==> config.mk <==
export PLATFORM = ihp-sg13g2
export DESIGN_NAME = param_updown_counter
export DESIGN_NICKNAME = d
export VERILOG_FILES = /design/src/rtl/param_updown_counter.sv
export SDC_FILE = /design/constraint.sdc
export NUM_CORES = 1
export LEC_CHECK = 0
export BUFFER_PORTS_ARGS = -buffer_cell sg13g2_buf_2
export CORE_MARGIN = 20
export CORE_UTILIZATION = 45
export CTS_BUF_LIST = sg13g2_buf_8
export DETAILED_ROUTE_END_ITERATION = 7
export HOLD_SLACK_MARGIN = 0.12
export PLACE_DENSITY_LB_ADDON = 0.05
export SLEW_MARGIN = 20
export SYNTH_ARGS = -nofsm -noshare
export SYNTH_HDL_FRONTEND = slang
export SYNTH_SLANG_ARGS = --single-unit
==> constraint.sdc <==
create_clock -name clock -period 2.66 [get_ports clock]
set_input_delay 0.532 -clock clock [delete_from_list [all_inputs] [get_ports clock]]
set_output_delay 0.532 -clock clock [all_outputs]
set_load 0.01 [all_outputs]
==> src/rtl/param_updown_counter.sv <==
// param_updown_counter: parametrised up/down counter with wrap, saturate and one-shot modes
module param_updown_counter #(
    parameter int                WIDTH     = 32,
    parameter logic [WIDTH-1:0]  MAX_VAL   = {WIDTH{1'b1}},
    parameter logic [WIDTH-1:0]  RESET_VAL = '0
) (
    input  logic             clock,
    input  logic             rst,
    input  logic             en,
    input  logic             up,
    input  logic             load,
    input  logic [WIDTH-1:0] load_val,
    input  logic [1:0]       mode,
    input  logic             start,
    output logic [WIDTH-1:0] count,
    output logic             tc,
    output logic             busy,
    output logic             done
);
    typedef enum logic [1:0] {IDLE, RUN, DONE} state_t;
    state_t           state_q, state_d;
    logic [WIDTH-1:0] count_q, count_d, step;
    logic             tc_q, tc_d, busy_q, busy_d, done_q, done_d;
    logic             at_bnd, into_bnd, one_shot, sat;
    // next count, terminal pulse and one-shot state; priority load > start > en
    always_comb begin
        one_shot = mode == 2'b10;
        sat      = mode == 2'b01;
        at_bnd   = up ? count_q == MAX_VAL : count_q == '0;
        step     = up ? count_q + WIDTH'(1) : count_q - WIDTH'(1);
        into_bnd = step == (up ? MAX_VAL : '0);
        count_d  = count_q;
        state_d  = one_shot ? state_q : IDLE;
        tc_d     = 1'b0;
        if (load) begin
            count_d = load_val > MAX_VAL ? MAX_VAL : load_val;
            state_d = IDLE;
        end else if (one_shot) begin
            case (state_q)
                IDLE: state_d = start ? RUN : IDLE;
                RUN: begin
                    if (en && at_bnd) begin
                        state_d = DONE;
                    end else if (en) begin
                        count_d = step;
                        tc_d    = into_bnd;
                        state_d = into_bnd ? DONE : RUN;
                    end
                end
                DONE: begin
                    if (start) begin
                        count_d = up ? '0 : MAX_VAL;
                        state_d = RUN;
                    end
                end
                default: state_d = IDLE;
            endcase
        end else if (en) begin
            count_d = at_bnd ? (sat ? count_q : (up ? '0 : MAX_VAL)) : step;
            tc_d    = !at_bnd && into_bnd;
        end
        busy_d = state_d == RUN;
        done_d = state_d == DONE;
    end
    // state and registered outputs, cleared asynchronously
    always_ff @(posedge clock or posedge rst) begin
        if (rst) begin
            count_q <= RESET_VAL;
            state_q <= IDLE;
            tc_q    <= 1'b0;
            busy_q  <= 1'b0;
            done_q  <= 1'b0;
        end else begin
            count_q <= count_d;
            state_q <= state_d;
            tc_q    <= tc_d;
            busy_q  <= busy_d;
            done_q  <= done_d;
        end
    end
    assign count = count_q;
    assign tc    = tc_q;
    assign busy  = busy_q;
    assign done  = done_q;
endmodule
---- Word level (Yosys, flattened, before mapping) ----
Index checks and enable logic that the tools add are counted.
word-level totals
  register bits ........................... 37
  input bits .............................. 40
  output and inout port bits .............. 35
  logic and storage cells ................. 55
operators by class
  $add $sub $neg .......................... 2
  equal/unequal tests ..................... 13
  mux-type cells .......................... 28
  reduce and logical (&&, ||, !) cells .... 7
operators by type and width
  kind                   count
  $mux 32                11
  $pmux 32 s2            1
  $add 32x1->32 const B  1
  $eq 32x32->1           1
  $eq 32x32->1 const B   1
  $logic_not 32->1       1
  $sub 32x1->32 const B  1
  $ne 4x4->1 const B     4
  $mux 2                 7
  $mux 1                 8
  $eq 2x1->1 const B     3
  $eq 2x2->1 const B     3
  $pmux 2 s3             1
  $reduce_and 6->1       1
  $ne 4x2->1 const B     1
  $reduce_bool 3->1      1
  $logic_and 1x1->1      2
  $logic_not 2->1        1
  $logic_not 1->1        1

---- Logic depth before layout (Yosys ltp) ----
  depth after elaboration ................. 10
  gate-level depth with buffers ........... 14
  gate-level depth less buffers ........... 10

---- Least setup slack after synthesis ----
Ideal clock, no wire load.
  kind .................................... input port to flip-flop
  from .................................... in up
  to ...................................... reg busy_q (netlist: busy)
  setup time .............................. 119 ps
  arrival time ............................ 1,977 ps
  required time ........................... 2,541 ps
  path slack .............................. 564 ps
  stages on the path ...................... 12
  buffers on the path ..................... 2
  cell sequence ........................... buf_8 > buf_4 > and4_1 > and4_1 > and2_1 > nand2_1 > a21oi_1 > mux2_1 > xnor2_1 > nor4_1 > o21ai_1 > a21o_1
on the way
  cells in the longest elaborated chain, start to end .. 9
  elaborated cells on any way between the ends .. 12
  those cells by class .................... eq/ne: 2; mux: 9; reduce/logical: 1
RTL lines
  element                            RTL line  RTL
  from (decl)                        10        input logic up,
  $mux 32, on equally long branches  30, 31
  $eq 32x32->1                       31        into_bnd = step == (up ? MAX_VAL : '0);
  $mux 2                             47        state_d = into_bnd ? DONE : RUN;
  $mux 2                             44        end else if (en) begin
  $mux 2 (*)                         42        if (en && at_bnd) begin
  $pmux 2 s3 (*)                     39        case (state_q)
  $mux 2 (*)                         38        end else if (one_shot) begin
  $mux 2 (*)                         35        if (load) begin
  $eq 2x1->1 (*)                     62        busy_d = state_d == RUN;
  via busy_d                         23        logic tc_q, tc_d, busy_q, busy_d, done_q, done_d;
  to (signal assigned)               77        busy_q <= busy_d;
  to (decl)                          23
Mark *: on every way through the listed nets, which the timed path passes. The rest lies on a longest branch.
A chain may end at the register's enable or synchronous reset.

---- Final worst setup path ----
Ends and elaborated chain as after synthesis.

==> results_dict.tcl <==
set metrics [dict create \
    status "finished clean" \
    path_clk_slew_ps 30 \
    finalCritPeriodShare_pct 93.2 \
    cts_buffers 9 \
    globalRouteOverflowTotal 0 \
    grt_max_degree 9 \
    timing.rr.start "count[5]" \
    cts_tree "built" \
    yosys.area.top_type "dfrbpq_1" \
    wl_um 18600 \
    dr_wl_metal3_um 9280 \
    powerDensity_nw_per_um2 216 \
    port_buffers 74 \
    syn_to_final_growth_pct 9.77 \
    fin_util_pct 51.8 \
    synth_fp_nets 590 \
    drc 0 \
    fp.coreArea_um2 15300 \
    vdd_drop_max_uv 5930 \
    cts_setup_buffers 0 \
    synth_warnings 1 \
    finalHoldViolCount 0 \
    skew_ps 4.74 \
    n_fill_cell 962 \
    fmax_mhz 404 \
    slew_headroom_pct 85.1 \
    cts_max_level 3 \
    dp.cells 637 \
    synthesis.area_um2 7200 \
    maxSlewViolCount 0 \
    final_cell_mix "buf_2 (82), buf_1 (67), nor2_1 (65)" \
    track_usage_pct 9.07 \
    final_nets 688 \
    yosys.area.top_type_share_pct 23.8 \
    max_stage_delay_ps 270 \
    ant_nets 0 \
    crit_path_end_kind "flip-flop" \
    die_w_um 167 \
    num_antenna_cells 0 \
    crit_path_start_kind "input pin" \
    seq_area_frac_synth_pct 23.8 \
    vias 4356 \
    rows 32 \
    syn_avg_cell_area_um2 13.1 \
    wl_per_cell_um 28.6 \
    hold_buffers 0 \
    place.gp.congestion 0.525 \
    first_pass_iters 4 \
    synthCells 550 \
    crit_family "compound AO/OA/AOI/OAI gates" \
    vias_per_cell 6.69 \
    grt_pass1_vias 4450 \
    crit_path_max_fanout 6 \
    die_h_um 167 \
    clk_path_buf_depth 2 \
    synth_cell_type_count 35 \
    layout.cells.non_filler 651 \
    drtIter0Drc 254 \
    cp.required_ps 2720 \
    setup_violations 0 \
    antenna_found_initial 0 \
    place_hpwl_um 15400 \
    synth.area.top_cells "dfrbpq_1 (24%), nor2_1 (6.6%), o21ai_1 (6.0%)" \
    r2r_end "count[14]" \
    initial_utilization_pct 47.2 \
    hold_start "count[22]" \
    ff2ff_setup_slack_ps 390 \
    synth_flop_cell "dfrbpq_1" \
    hp-class "reg -> reg" \
    finalCriticalPeriod_ps 2480 \
    finalPower_mw 1.71 \
    yosys_register_bits 35 \
    p_leak_nw 484 \
    layout_commonest_cell "buf_2" \
    cp_cell_sequence "buf_2 > buf_1 > nor3_1 > a22oi_1 > a21oi_2 > mux2_1 > xor2_1 > and3_1 > nand4_1 > a221oi_1 > o21ai_1 > a21o_1" \
    clk_latency_ps 180 \
    dieArea_um2 27700 \
    slowest_stage "nor3_1" \
    hold_end "count[22]" \
    hold_depth 2 \
    wl_metal4_um 719 \
    crit_type "in -> reg" \
    drt-metal2-wl_um 8630 \
    tap_cells 0 \
    root_buffer "buf_8" \
    rsz0062_at_grt "no" \
    cts_sinks 35 \
    drv_fanout 0 \
    crit_arrival_ps 2530 \
    tightest_slew_ps 374 \
    grt_pass1_wl_um 29200 \
    drv_cap 0 \
    io-pin-count 75 \
    final_layout_size_suffix_gt1_share_pct 15.7 \
    critPathBufInv 2 \
    r2r_cells 12 \
]
==> power breakdown <==
group | switching (mW) | internal (mW)
combinational | 0.268 | 0.194
sequential | 0.0609 | 0.773
clock | 0.161 | 0.254
total | 0.490 | 1.22
==> flip-flops by register name (all words and copies together), names as in the netlist <==
register,count
tc,1
busy,1
count,32
done,1
==> how the worst max path moves through the flow <==
stage                     from         to  slack [ps]  depth (start not counted)
after CTS                   up  count[14]         160                         13
after floorplan             up       busy         560                         12
after detailed placement    up  count[23]         -20                         13
final                       up       busy         180                         12
after global placement      up  count[16]          90                         13
after global routing        up  count[18]          30                         13
==> synthesized netlist by cell type, drive strengths merged (4+ instances only) <==
cell type	instances
inv	12
nand3b	4
a22oi	40
a221oi	4
nand4	21
or2	7
nor4	17
buf	63
nor2b	25
nand3	21
dfrbpq	35
nand2	21
nor2	65
a21oi	26
and4	17
a21o	6
nor3	20
o21ai	48
and3	17
mux2	13
and2	11
nand2b	12
xor2	15
xnor2	27
==> layout make-up <==
type / count / area, um2 / share of cell area [%]
clock inverters: 5 / 27.2 / 0.344
inverters: 12 / 65.3 / 0.826
repair buffers: 150 / 1250 / 15.9
flip-flops and latches: 35 / 1710 / 21.7
clock buffers: 9 / 212 / 2.68
multi-input cells: 440 / 4630 / 58.6
==> through the flow <==
step	setup WS [ps]	cell area, um2	hold WS (ps)	TNS (ps)
floorplan	564	7200	366	0
global placement	88.5	7660	366	0
detailed placement	-24.7	7660	367	-120
CTS	160	7900	375	0
global route	34.7	7910	402	0
finish	182	7910	372	0
==> worst min-delay path: stages, from the launching register on <==
cell,delay (ps)
dfrbpq_1,210
a22oi_1,80
o21ai_1,50
==> repair_timing <==
| action | in CTS | in global routing |
|---|---|---|
| gates resized for setup | 0 | 1 |
| endpoints found under the setup margin | 0 | 10 |
| hold endpoints to repair | 0 | 0 |
==> routing by layer <==
layer	vias up	share of wire (%)	GRT usage (%)
Metal3	146	50	16.0
Metal1	2187	-	-
Metal2	2021	46	20.7
Metal4	2	3.9	0.0324
Metal5	-	0.054	0
==> cells by family (layout without fill, tap and decap cells) <==
| logic type | count (synthesis) | in the layout | share of synthesized area (%) |
|---|---|---|---|
| DFF | 35 | 35 | 23.8 |
| buffers and inverters | 75 | 176 | 12.0 |
| and+or+nand+nor | 261 | 261 | 35.1 |
| xor gates and xnor gates | 42 | 42 | 8.47 |
| muxes | 13 | 13 | 3.28 |
| AOI/OAI and AO/OA | 124 | 124 | 17.3 |
Note: power is estimated with default switching activity, not from simulation.
